<file path="config.mk">
export PLATFORM = ihp-sg13g2
export DESIGN_NAME = dram_cmd_timer_flat
export DESIGN_NICKNAME = d
export VERILOG_FILES = /design/src/rtl/dram_cmd_timer_if.sv /design/src/rtl/dram_cmd_timer.sv /design/src/flat_wrapper.sv
export SDC_FILE = /design/constraint.sdc
export NUM_CORES = 1
export LEC_CHECK = 0
export ABC_CLOCK_PERIOD_IN_PS = 2500
export BUFFER_PORTS_ARGS = -buffer_cell sg13g2_buf_2
export CAP_MARGIN = 20
export CORE_MARGIN = 20
export CORE_UTILIZATION = 40
export DETAILED_ROUTE_END_ITERATION = 8
export PLACE_DENSITY_LB_ADDON = 0.12
export SYNTH_ARGS = -nofsm -noshare
export SYNTH_HDL_FRONTEND = slang
export SYNTH_SLANG_ARGS = --single-unit
export TNS_END_PERCENT = 20
</file>
<file path="constraint.sdc">
create_clock -name clk -period 2.5 [get_ports clk]
set_clock_uncertainty 0.2 [all_clocks]
set_input_delay 0.125 -clock clk [delete_from_list [all_inputs] [get_ports clk]]
set_output_delay 0.125 -clock clk [all_outputs]
set_load 0.005 [all_outputs]
</file>
<file path="src/rtl/dram_cmd_timer_if.sv">
// rtl/dram_cmd_timer_if.sv - command/ack handshake and device strobe bundle for dram_cmd_timer
interface dram_cmd_timer_if;
  logic       cmd_req;
  logic [1:0] cmd;
  logic       count_en;
  logic       cmd_ack;
  logic       refresh_flag;
  logic       act_stb;
  logic       rd_stb;
  logic       ref_stb;
  logic       pre_stb;
  logic       busy;
  logic       seq_err;

  modport master (
    output cmd_req, cmd, count_en,
    input  cmd_ack, refresh_flag, act_stb, rd_stb, ref_stb, pre_stb, busy, seq_err
  );

  modport slave (
    input  cmd_req, cmd, count_en,
    output cmd_ack, refresh_flag, act_stb, rd_stb, ref_stb, pre_stb, busy, seq_err
  );
endinterface

</file>
<file path="src/rtl/dram_cmd_timer.sv">
// rtl/dram_cmd_timer.sv - DRAM command executor with per-command timing and refresh interval counter
// Optional open-row sequence checking is built when DRAM_CMD_TIMER_SEQ_CHECK_EN is defined.
module dram_cmd_timer #(
  parameter int unsigned T_RCD  = 3,
  parameter int unsigned T_CL   = 2,
  parameter int unsigned T_RP   = 3,
  parameter int unsigned T_RFC  = 8,
  parameter int unsigned T_REFI = 1000,
  parameter int unsigned TMR_W  = 10
) (
  input  logic clk,
  input  logic rst_b,
  dram_cmd_timer_if.slave bus
);

  typedef enum logic [1:0] {S_IDLE, S_ISSUE, S_WAIT, S_ACK} state_e;

  localparam logic [1:0] CMD_ACT = 2'b00;
  localparam logic [1:0] CMD_RD  = 2'b01;
  localparam logic [1:0] CMD_REF = 2'b10;
  localparam logic [1:0] CMD_PRE = 2'b11;
  localparam logic [TMR_W-1:0] ONE = TMR_W'(1);

  state_e           state_q;
  logic [1:0]       cmd_q;
  logic [TMR_W-1:0] timer_q;
  logic [TMR_W-1:0] hold_d;
  logic             ack_q, busy_q, act_q, rd_q, ref_q, pre_q;
  logic [TMR_W-1:0] refi_q, refi_d;
  logic             flag_q, flag_d;
  logic             ack_exit;

  // Cycles still to spend after the strobe cycle before ack is raised.
  always_comb begin
    hold_d = '0;
    case (cmd_q)
      CMD_ACT: hold_d = TMR_W'(T_RCD - 1);
      CMD_RD:  hold_d = TMR_W'(T_CL - 1);
      CMD_REF: hold_d = TMR_W'(T_RFC - 1);
      default: hold_d = TMR_W'(T_RP - 1);
    endcase
  end

  assign ack_exit = (state_q == S_ACK) && !bus.cmd_req;

  always_ff @(posedge clk or posedge rst_b) begin
    if (rst_b) begin
      state_q <= S_IDLE;
      cmd_q   <= CMD_ACT;
      timer_q <= '0;
      ack_q   <= 1'b0;
      busy_q  <= 1'b0;
      act_q   <= 1'b0;
      rd_q    <= 1'b0;
      ref_q   <= 1'b0;
      pre_q   <= 1'b0;
    end else begin
      act_q <= 1'b0;
      rd_q  <= 1'b0;
      ref_q <= 1'b0;
      pre_q <= 1'b0;
      unique case (state_q)
        S_IDLE: begin
          if (bus.cmd_req) begin
            cmd_q   <= bus.cmd;
            state_q <= S_ISSUE;
            busy_q  <= 1'b1;
            act_q   <= (bus.cmd == CMD_ACT);
            rd_q    <= (bus.cmd == CMD_RD);
            ref_q   <= (bus.cmd == CMD_REF);
            pre_q   <= (bus.cmd == CMD_PRE);
          end
        end
        S_ISSUE: begin
          if (hold_d == '0) begin
            state_q <= S_ACK;
            ack_q   <= 1'b1;
          end else begin
            timer_q <= hold_d - ONE;
            state_q <= S_WAIT;
          end
        end
        S_WAIT: begin
          if (timer_q == '0) begin
            state_q <= S_ACK;
            ack_q   <= 1'b1;
          end else begin
            timer_q <= timer_q - ONE;
          end
        end
        S_ACK: begin
          if (!bus.cmd_req) begin
            state_q <= S_IDLE;
            ack_q   <= 1'b0;
            busy_q  <= 1'b0;
          end
        end
        default: state_q <= S_IDLE;
      endcase
    end
  end

  // A completing REFRESH restarts the interval even if the flag is set on the same edge.
  always_comb begin
    refi_d = refi_q;
    flag_d = flag_q;
    if (ack_exit && (cmd_q == CMD_REF)) begin
      refi_d = '0;
      flag_d = 1'b0;
    end else if (bus.count_en && !flag_q) begin
      if (refi_q == TMR_W'(T_REFI - 2)) begin
        refi_d = TMR_W'(T_REFI - 1);
        flag_d = 1'b1;
      end else begin
        refi_d = refi_q + ONE;
      end
    end
  end

  always_ff @(posedge clk or posedge rst_b) begin
    if (rst_b) begin
      refi_q <= '0;
      flag_q <= 1'b0;
    end else begin
      refi_q <= refi_d;
      flag_q <= flag_d;
    end
  end

`ifdef DRAM_CMD_TIMER_SEQ_CHECK_EN
  logic row_open_q, seq_err_q;

  always_ff @(posedge clk or posedge rst_b) begin
    if (rst_b) begin
      row_open_q <= 1'b0;
      seq_err_q  <= 1'b0;
    end else begin
      if ((state_q == S_IDLE) && bus.cmd_req &&
          (((bus.cmd == CMD_REF) && row_open_q) ||
           ((bus.cmd == CMD_RD)  && !row_open_q) ||
           ((bus.cmd == CMD_ACT) && row_open_q))) begin
        seq_err_q <= 1'b1;
      end
      if (ack_exit) begin
        if (cmd_q == CMD_ACT) begin
          row_open_q <= 1'b1;
        end else if ((cmd_q == CMD_PRE) || (cmd_q == CMD_REF)) begin
          row_open_q <= 1'b0;
        end
      end
    end
  end

  assign bus.seq_err = seq_err_q;
`else
  assign bus.seq_err = 1'b0;
`endif

  assign bus.cmd_ack      = ack_q;
  assign bus.busy         = busy_q;
  assign bus.act_stb      = act_q;
  assign bus.rd_stb       = rd_q;
  assign bus.ref_stb      = ref_q;
  assign bus.pre_stb      = pre_q;
  assign bus.refresh_flag = flag_q;

endmodule

</file>
<file path="src/flat_wrapper.sv">
// flat-port wrapper written by rule: the top's interface ports become plain ports
module dram_cmd_timer_flat 
#(
  parameter int unsigned T_RCD  = 3,
  parameter int unsigned T_CL   = 2,
  parameter int unsigned T_RP   = 3,
  parameter int unsigned T_RFC  = 8,
  parameter int unsigned T_REFI = 1000,
  parameter int unsigned TMR_W  = 10
)
  (clk, rst_b, bus_cmd_req, bus_cmd, bus_count_en, bus_cmd_ack, bus_refresh_flag, bus_act_stb, bus_rd_stb, bus_ref_stb, bus_pre_stb, bus_busy, bus_seq_err);
  dram_cmd_timer_if bus_i ();
  input  logic clk;
  input  logic rst_b;
  input wire logic [$bits(bus_i.cmd_req)-1:0] bus_cmd_req;
  input wire logic [$bits(bus_i.cmd)-1:0] bus_cmd;
  input wire logic [$bits(bus_i.count_en)-1:0] bus_count_en;
  output wire logic [$bits(bus_i.cmd_ack)-1:0] bus_cmd_ack;
  output wire logic [$bits(bus_i.refresh_flag)-1:0] bus_refresh_flag;
  output wire logic [$bits(bus_i.act_stb)-1:0] bus_act_stb;
  output wire logic [$bits(bus_i.rd_stb)-1:0] bus_rd_stb;
  output wire logic [$bits(bus_i.ref_stb)-1:0] bus_ref_stb;
  output wire logic [$bits(bus_i.pre_stb)-1:0] bus_pre_stb;
  output wire logic [$bits(bus_i.busy)-1:0] bus_busy;
  output wire logic [$bits(bus_i.seq_err)-1:0] bus_seq_err;
  assign bus_i.cmd_req = bus_cmd_req;
  assign bus_i.cmd = bus_cmd;
  assign bus_i.count_en = bus_count_en;
  assign bus_cmd_ack = bus_i.cmd_ack;
  assign bus_refresh_flag = bus_i.refresh_flag;
  assign bus_act_stb = bus_i.act_stb;
  assign bus_rd_stb = bus_i.rd_stb;
  assign bus_ref_stb = bus_i.ref_stb;
  assign bus_pre_stb = bus_i.pre_stb;
  assign bus_busy = bus_i.busy;
  assign bus_seq_err = bus_i.seq_err;
  dram_cmd_timer #(.T_RCD(T_RCD), .T_CL(T_CL), .T_RP(T_RP), .T_RFC(T_RFC), .T_REFI(T_REFI), .TMR_W(TMR_W)) u_core (.clk(clk), .rst_b(rst_b), .bus(bus_i));
endmodule
</file>
==> qor.csv, run 1 <==
metric,value,unit
tap cells,0,
final hold violation count,0,
sequential cell area fraction in the yosys report,52.9,%
Via density,6.25,
CP Launch Type,flip-flop,
yosys warns,1,
max-cap violation count,0,
max-fanout violation count,0,
n_diodes,0,
CTS tree,built,
1st-pass router iterations,4,
worst r2r path cells,6,
Metal3 WL post-DR,2340,um
routability congestion estimate,0.502,
Post-Place Worst Slack,1030,ps
H-tree Lvls,3,
r2r setup slk,750,ps
period utilisation layout,70.1,%
setup tns final,0,ps
area delta synth->final,13.0,%
initial antenna violation count,0,
deepest clock path buffer count,2,
core area,0.00671,mm2
kind of critical path,reg -> reg,
post-CTS setup buffers,0,
P_leak,0.226,uW
"Distinct cells, synth",27,
DR vias,1293,
hpwl dp,3410,um
Synth Net Count,181,
Reg-to-Reg End,u_core.bus.act_stb,
dominant synthesized flop cell,dfrbpq_1,
Worst EP arrival,1640,ps
total wire length,4570,um
Avg WL per Cell,22.1,um
Critical Path RT,2390,ps
Clock transition at path regs,40,ps
"Remaining Overflow, GRT",0,
"Setup violations, final",0,
I/O pins,14,
min-delay worst type,in -> async,
Antenna Nets Post-Route,0,
share of the synthesized area in the top cell type,52.9,%
peak fanout along the critical path,7,
Synth area leader,dfrbpq_1,
register area,0.00152,mm2
Slew @ Worst Pin,327,ps
FP Rows,21,
largest cells by area after synthesis,"dfrbpq_1 (53%), nor2_1 (5.3%), xnor2_1 (5.1%), o21ai_1 (4.7%), nor4_1 (3.4%)",
DR DRC count,0,
wire length on Metal4,49,um
latest clock arrival within the worst-skew pair,210,ps
worst setup margin,748,ps
Final #Nets,214,
Tot Pwr,1600,uW
Max-slew headroom,86.9,%
Metal2 Wirelength,2180,um
CP Capture Type,flip-flop,
Cell Pwr Density,495,mW/mm2
number of clock sinks,31,
global-route wire length before repair,7750,um
die height,125,um
vias in the first global route,1367,
cells after synthesis,175,
die area,0.0156,mm2
largest net degree at the start of global routing,9,
Seq cells post-synth,31,
syn_area_per_cell,16.4,um2
Commonest cells post-synth,"dfrbpq_1 (31), nor2_1 (21), o21ai_1 (15)",
RSZ-0062 raised after global routing,no,
"count leader, synth",dfrbpq_1,
Worst Setup SP,u_core.state_q[1],
Peak VDD IR,5.08,mV
multi-input logic area,0.00124,mm2
status,"finished, final reports clean",
GRT Overall Usage,4.37,%
minimum clock period,1750,ps
initial DRC count,67,
CTS buffer count,9,
# fillers,421,
Final Max Tran Viols,0,
Mapped Area,0.00287,mm2
Initial Util,42.8,%
f_max,571,MHz
reg-to-reg startpoint,u_core.state_q[1],
I/O Buffers,12,
Die Width,125,um
proportion of layout cells with a drive suffix above 1,11.6,%
root buffer cell,buf_4,
-- power by group --
part | internal (uW) | switching [uW] | total (uW)
logic | 180 | 225 | 405
registers | 862 | 91.6 | 953
clock network | 133 | 114 | 247
-- routing by layer --
layer	share of wire, %	up-vias	GRT usage [%]
Metal5	0	-	0
Metal4	1.1	0	0
Metal3	51	16	7.76
Metal2	48	580	9.96
Metal1	-	697	-
-- final cells by class --
cell class | instances | share of cell area [%]
clock inverter | 1 | 0.168
sequential | 31 | 46.8
inverter | 11 | 1.85
multi-input combinational | 126 | 38.3
tie | 1 | 0.224
timing repair buffer | 28 | 8.61
clock buffer | 9 | 4.03
-- flip-flops by register name (all words and copies together), names as in the netlist --
signal and cells:
u_core.bus.busy 1, u_core.bus.cmd_ack 1, u_core.bus.rd_stb 1, u_core.timer_q 10, u_core.bus.act_stb 1, u_core.bus.refresh_flag 1, u_core.bus.ref_stb 1, u_core.bus.pre_stb 1
u_core.refi_q 10, u_core.state_q 2, u_core.cmd_q 2
-- how the worst max path moves through the flow --
stage | to | slack (ps) | cells after the start
floorplan | u_core.state_q[0] | 1320 | 4
global placement | u_core.bus.pre_stb | 1100 | 6
detailed placement | u_core.bus.pre_stb | 1030 | 6
CTS | u_core.bus.act_stb | 750 | 6
global route | u_core.bus.act_stb | 650 | 6
finish | u_core.bus.act_stb | 750 | 6
-- cells in the final DEF (no fill, tap or decap), types with 3 or more instances in the layout --
| cell | count |
|---|---|
| dfrbpq_1 | 31 |
| nor2_1 | 21 |
| o21ai_1 | 15 |
| nand2_1 | 13 |
| inv_1 | 12 |
| buf_2 | 12 |
| nand3_1 | 10 |
| xnor2_1 | 10 |
| buf_1 | 10 |
| nor4_1 | 9 |
| buf_4 | 9 |
| a21oi_1 | 6 |
| and2_1 | 6 |
| dlygate4sd3_1 | 6 |
| nor3_1 | 5 |
| nor2b_1 | 5 |
| a22oi_1 | 5 |
| nand2b_1 | 3 |
| and3_1 | 3 |
| a221oi_1 | 3 |
-- worst max-delay path, cell delays in order, from the launching register on --
cell and delay [ps]:
dfrbpq_1 210, buf_1 140, buf_1 160, nor2_1 210
nand2_1 220, nor3_1 110, dlygate4sd3_1 390
-- metrics by stage --
step / util (%) / hold WS (ps) / instance area [um2] / instances
final: 48.4 / 32.1 / 3240 / 207
after global routing: 48.4 / 34.6 / 3240 / 207
after CTS: 48.4 / 25.7 / 3240 / 207
after detailed placement: 44.9 / 76.6 / 3010 / 191
after global placement: 44.9 / 71.5 / 3010 / 191
after floorplan: - / -17.1 / 2870 / 175
-- cells by family after synthesis --
logic type             synth area share [%]
buffers and inverters                  3.60
flip-flops                             52.9
other                                 0.253
XOR/XNOR                               5.56
AND/OR/NAND/NOR                        26.2
AO/OA/AOI/OAI                          10.9
multiplexers                          0.632
-- repair_timing --
action,CTS,global route
endpoints found under the hold margin,9,0
gates resized for setup,0,0
hold buffers,6,0
endpoints found under the setup margin,0,0
No activity file was read; power rests on OpenSTA's default activity.
==> inputs of run 2 (changes only) <==
- ABC_CLOCK_PERIOD_IN_PS: 2500 -> 1800
- clock period: 2.5 -> 1.8 ns (I/O delays scaled with it)
==> run 2 against run 1 <==
Against the previous run:
- power is 39% higher
- sequential share of layout area is 0.10 points lower
- wire length is 1.4% higher
- sequential power is 39% higher
- utilization is 0.11 points higher
- global-route usage is 0.052 points higher
- count of clock-buffer cells in the layout stayed put
- register-to-register slack worse by 570 ps
- critical endpoint unchanged
- largest power group unchanged
==> qor.csv, run 2 (synthesis results as in run 1) <==
metric,value,unit
status,"finished, final reports clean",
Antenna Nets Post-Route,0,
biggest regs,"u_core.refi_q x10, u_core.timer_q x10",
total wire length,4630,um
CTS buffer count,9,
GRT Overall Usage,4.42,%
CP Capture Type,flip-flop,
Slew @ Worst Pin,326,ps
FP Rows,21,
Die Width,125,um
Cell Pwr Density,688,mW/mm2
worst setup margin,180,ps
deepest clock path buffer count,2,
Metal3 WL post-DR,2210,um
Initial Util,42.8,%
"Setup violations, final",0,
1st-pass router iterations,4,
Avg WL per Cell,22.3,um
Post-Place Worst Slack,449,ps
tap cells,0,
I/O Buffers,12,
# fillers,401,
vias in the first global route,1296,
latest clock arrival within the worst-skew pair,220,ps
Final Max Tran Viols,0,
root buffer cell,buf_4,
Via density,6.08,
CP Launch Type,flip-flop,
die height,125,um
P_leak,0.228,uW
proportion of layout cells with a drive suffix above 1,11.5,%
post-cts resize count,0,
initial antenna violation count,0,
Max-slew headroom,87.0,%
Final Util,48.5,%
"most common cell after layout, fill and taps aside",dfrbpq_1,
number of clock sinks,31,
Final #Nets,215,
global-route wire length before repair,7720,um
Clock transition at path regs,40,ps
Critical Path RT,1700,ps
final hold violation count,0,
Worst Setup SP,u_core.state_q[1],
wire length on Metal4,94,um
worst r2r path cells,5,
"Remaining Overflow, GRT",0,
DR DRC count,0,
n_diodes,0,
max-cap violation count,0,
reg-to-reg startpoint,u_core.state_q[1],
die area,0.0156,mm2
most frequent cells in the layout,"dfrbpq_1 (31), nor2_1 (21), o21ai_1 (15)",
I/O pins,14,
RSZ-0062 raised after global routing,no,
core area,0.00671,mm2
initial DRC count,89,
Worst EP arrival,1520,ps
routability congestion estimate,0.502,
hpwl dp,3460,um
area delta synth->final,13.2,%
Metal2 Wirelength,2330,um
Peak VDD IR,4.54,mV
min-delay worst type,in -> async,
max-fanout violation count,0,
minimum clock period,1620,ps
setup tns final,0,ps
DR top layer,Metal4,
kind of critical path,reg -> reg,
CTS tree,built,
largest net degree at the start of global routing,9,
DR vias,1265,
H-tree Lvls,3,
period utilisation layout,90.0,%
f_max,617,MHz
peak fanout along the critical path,8,
run 2: per-stage QoR:
| stage | cell area (um2) | power, uW | hold WS, ps | std cells |
|---|---|---|---|---|
| 2_1_floorplan | 2870 | 1730 | -52.1 | 175 |
| 3_3_place_gp | 3020 | 1890 | 36.1 | 192 |
| 3_5_place_dp | 3020 | 1890 | 38.1 | 192 |
| 4_1_cts | 3250 | 2250 | 19.7 | 208 |
| 5_1_grt | 3250 | 2370 | 42.4 | 208 |
| 6_report | 3250 | 2240 | 12.7 | 208 |
run 2: worst paths after layout:
kind | end | slack [ps]
setup / recovery | u_core.bus.act_stb | 180
hold / removal | u_core.refi_q[2] | 10
setup reg to reg | u_core.bus.act_stb | 180
hold reg to reg | u_core.bus.cmd_ack | 100
max in group asynchronous | u_core.timer_q[9] | 1080
min in group clk | u_core.bus.cmd_ack | 100
run 2: final cells by class:
type                            instances  area (um2)  share of cell area (%)
Clock inverter                          1        5.44                   0.167
Inverter                               11        59.9                    1.84
Clock buffer                            9         131                    4.02
Tie cell                                1        7.26                   0.223
Timing Repair Buffer                   29         287                    8.82
Multi-Input combinational cell        126        1240                    38.2
Sequential cell                        31        1520                    46.7
run 2: layer usage:
metal,global-route usage (%),vias up
Metal1,-,696
Metal5,0,-
Metal4,0,0
Metal2,10.8,557
Metal3,7.31,12
run 2: power breakdown:
part / internal (uW) / switching [uW] / total, uW
logic: 253 / 320 / 573
registers: 1200 / 128 / 1320
clock network: 184 / 156 / 340
total: 1630 / 603 / 2240
run 2: what timing repair did:
action | in CTS | in global routing
setup buffers | 0 | 0
hold endpoints to repair | 12 | 0
endpoints found under the setup margin | 0 | 0
hold buffers | 6 | 0
run 2: critical path, cell delays in order, from the launching register on:
cell and delay (ps):
dfrbpq_1 240, buf_1 130, nor2_1 180, nand2_1 210
nor3_1 140, dlygate4sd3_1 410
==> inputs of run 3 (changes only) <==
- CTS_CLUSTER_SIZE: default -> 7
- PLACE_DENSITY: default -> 0.65
- PLACE_DENSITY_LB_ADDON: 0.12 -> default
==> run 3 against run 2 <==
Against the previous run:
- first-iteration DRC count shrank 21%
- non-clock buffer count is the same
- highest routed layer is now Metal5
- critical endpoint is now u_core.bus.rd_stb
- critical path depth shrank 1
- cell count is the same
- power grew 1.1%
- critical path type unchanged
- maximum frequency grew 6.0%
- sequential power is essentially flat
==> qor.csv, run 3 (synthesis results as in run 1) <==
metric,value,unit
status,"finished, final reports clean",
number of clock sinks,31,
r2r setup slk,270,ps
largest net degree at the start of global routing,9,
CP Capture Type,flip-flop,
DR DRC count,0,
CTS buffer count,9,
tap cells,0,
"Setup violations, final",0,
proportion of layout cells with a drive suffix above 1,11.5,%
max-fanout violation count,0,
I/O Buffers,12,
Sw Pwr,631,uW
Die Width,125,um
CP Launch Type,flip-flop,
# fillers,404,
multi-input logic area,0.00124,mm2
Final Max Tran Viols,0,
peak fanout along the critical path,7,
period utilisation layout,84.9,%
Max-slew headroom,86.7,%
combinational power share,26.1,%
die area,0.0156,mm2
Antenna Nets Post-Route,0,
routability congestion estimate,0.497,
H-tree Lvls,3,
core area,0.00671,mm2
DR top layer,Metal5,
Tot Pwr,2260,uW
GRT Overall Usage,4.57,%
deepest clock path buffer count,2,
min-delay worst type,reg -> reg,
global-route wire length before repair,7910,um
"most common cell after layout, fill and taps aside",dfrbpq_1,
most frequent cells in the layout,"dfrbpq_1 (31), nor2_1 (21), o21ai_1 (15)",
P_leak,0.228,uW
Avg WL per Cell,23.3,um
"Remaining Overflow, GRT",0,
Metal2 Wirelength,2630,um
vias in the first global route,1339,
initial antenna violation count,0,
max-cap violation count,0,
Clock transition at path regs,40,ps
setup tns final,0,ps
biggest regs,"u_core.refi_q x10, u_core.timer_q x10",
Net Sw Frac,27.9,%
cell internal pwr,1630,uW
I/O pins,14,
area delta synth->final,13.2,%
total wire length,4840,um
hpwl dp,3620,um
initial DRC count,70,
wire length on Metal4,129,um
minimum clock period,1530,ps
FP Rows,21,
die height,125,um
CTS tree,built,
Seq pwr share,58.5,%
Peak VDD IR,6.58,mV
DR vias,1338,
Critical Path RT,1700,ps
Initial Util,42.8,%
Via density,6.43,
RSZ-0062 raised after global routing,no,
n_diodes,0,
kind of critical path,reg -> reg,
Cell Pwr Density,696,mW/mm2
Clk network pwr share,15.3,%
Worst EP arrival,1420,ps
root buffer cell,buf_4,
Slew @ Worst Pin,333,ps
Final #Nets,215,
register area,0.00152,mm2
latest clock arrival within the worst-skew pair,220,ps
1st-pass router iterations,4,
final hold violation count,0,
Metal3 WL post-DR,2070,um
f_max,654,MHz
[run 3: area by class of cell]
type | count | share of cell area, %
Sequential cell | 31 | 46.7
Clock buffer | 9 | 4.02
Inverter | 11 | 1.84
Clock inverter | 1 | 0.167
Timing Repair Buffer | 29 | 8.82
Multi-Input combinational cell | 126 | 38.2
Tie cell | 1 | 0.223
[run 3: critical path: stages, from the launching register on]
cell           delay (ps)
dfrbpq_1              230
nor2_1                220
nand2_1               240
nor3_1                120
dlygate4sd3_1         400
[run 3: metal layers]
metal | global-route usage [%] | up-vias
Metal3 | 7.35 | 37
Metal1 | - | 702
Metal2 | 11.4 | 597
Metal5 | 0 | -
Metal4 | 0 | 2
[run 3: final timing paths]
path / startpoint / end / cells after the start
worst max-delay path: u_core.state_q[1] / u_core.bus.rd_stb / 4
worst min-delay path: u_core.timer_q[9] / u_core.timer_q[9] / 2
worst max register to register: u_core.state_q[1] / u_core.bus.rd_stb / 4
worst min register to register: u_core.timer_q[9] / u_core.timer_q[9] / 2
max in group asynchronous: rst_b / u_core.refi_q[7] / 4
min in group asynchronous: rst_b / u_core.cmd_q[0] / 3
[run 3: power by group through the flow]
stage,Clock (uW),Sequential (uW),Combinational [uW]
after CTS,359,1320,588
after detailed placement,0,1330,574
final,347,1320,591
after global placement,0,1320,546
after global routing,383,1340,667
after floorplan,0,1290,443
[run 3: through the flow]
step           cells  utilization, %  cell area, um2  hold WS (ps)  setup WS, ps
2_1_floorplan    175               -            2870         -52.1           616
6_report         208            48.5            3250           105           272
5_1_grt          208            48.5            3250           126           166
4_1_cts          208            48.5            3250           100           290
3_5_place_dp     192            45.0            3020          35.2           421
3_3_place_gp     192            45.0            3020          29.3           507
[run 3: repair_timing]
item	in CTS	in global routing
hold buffers	6	0
setup buffers	0	0
setup endpoints to repair	0	0
resized for setup	0	0
endpoints found under the hold margin	13	0
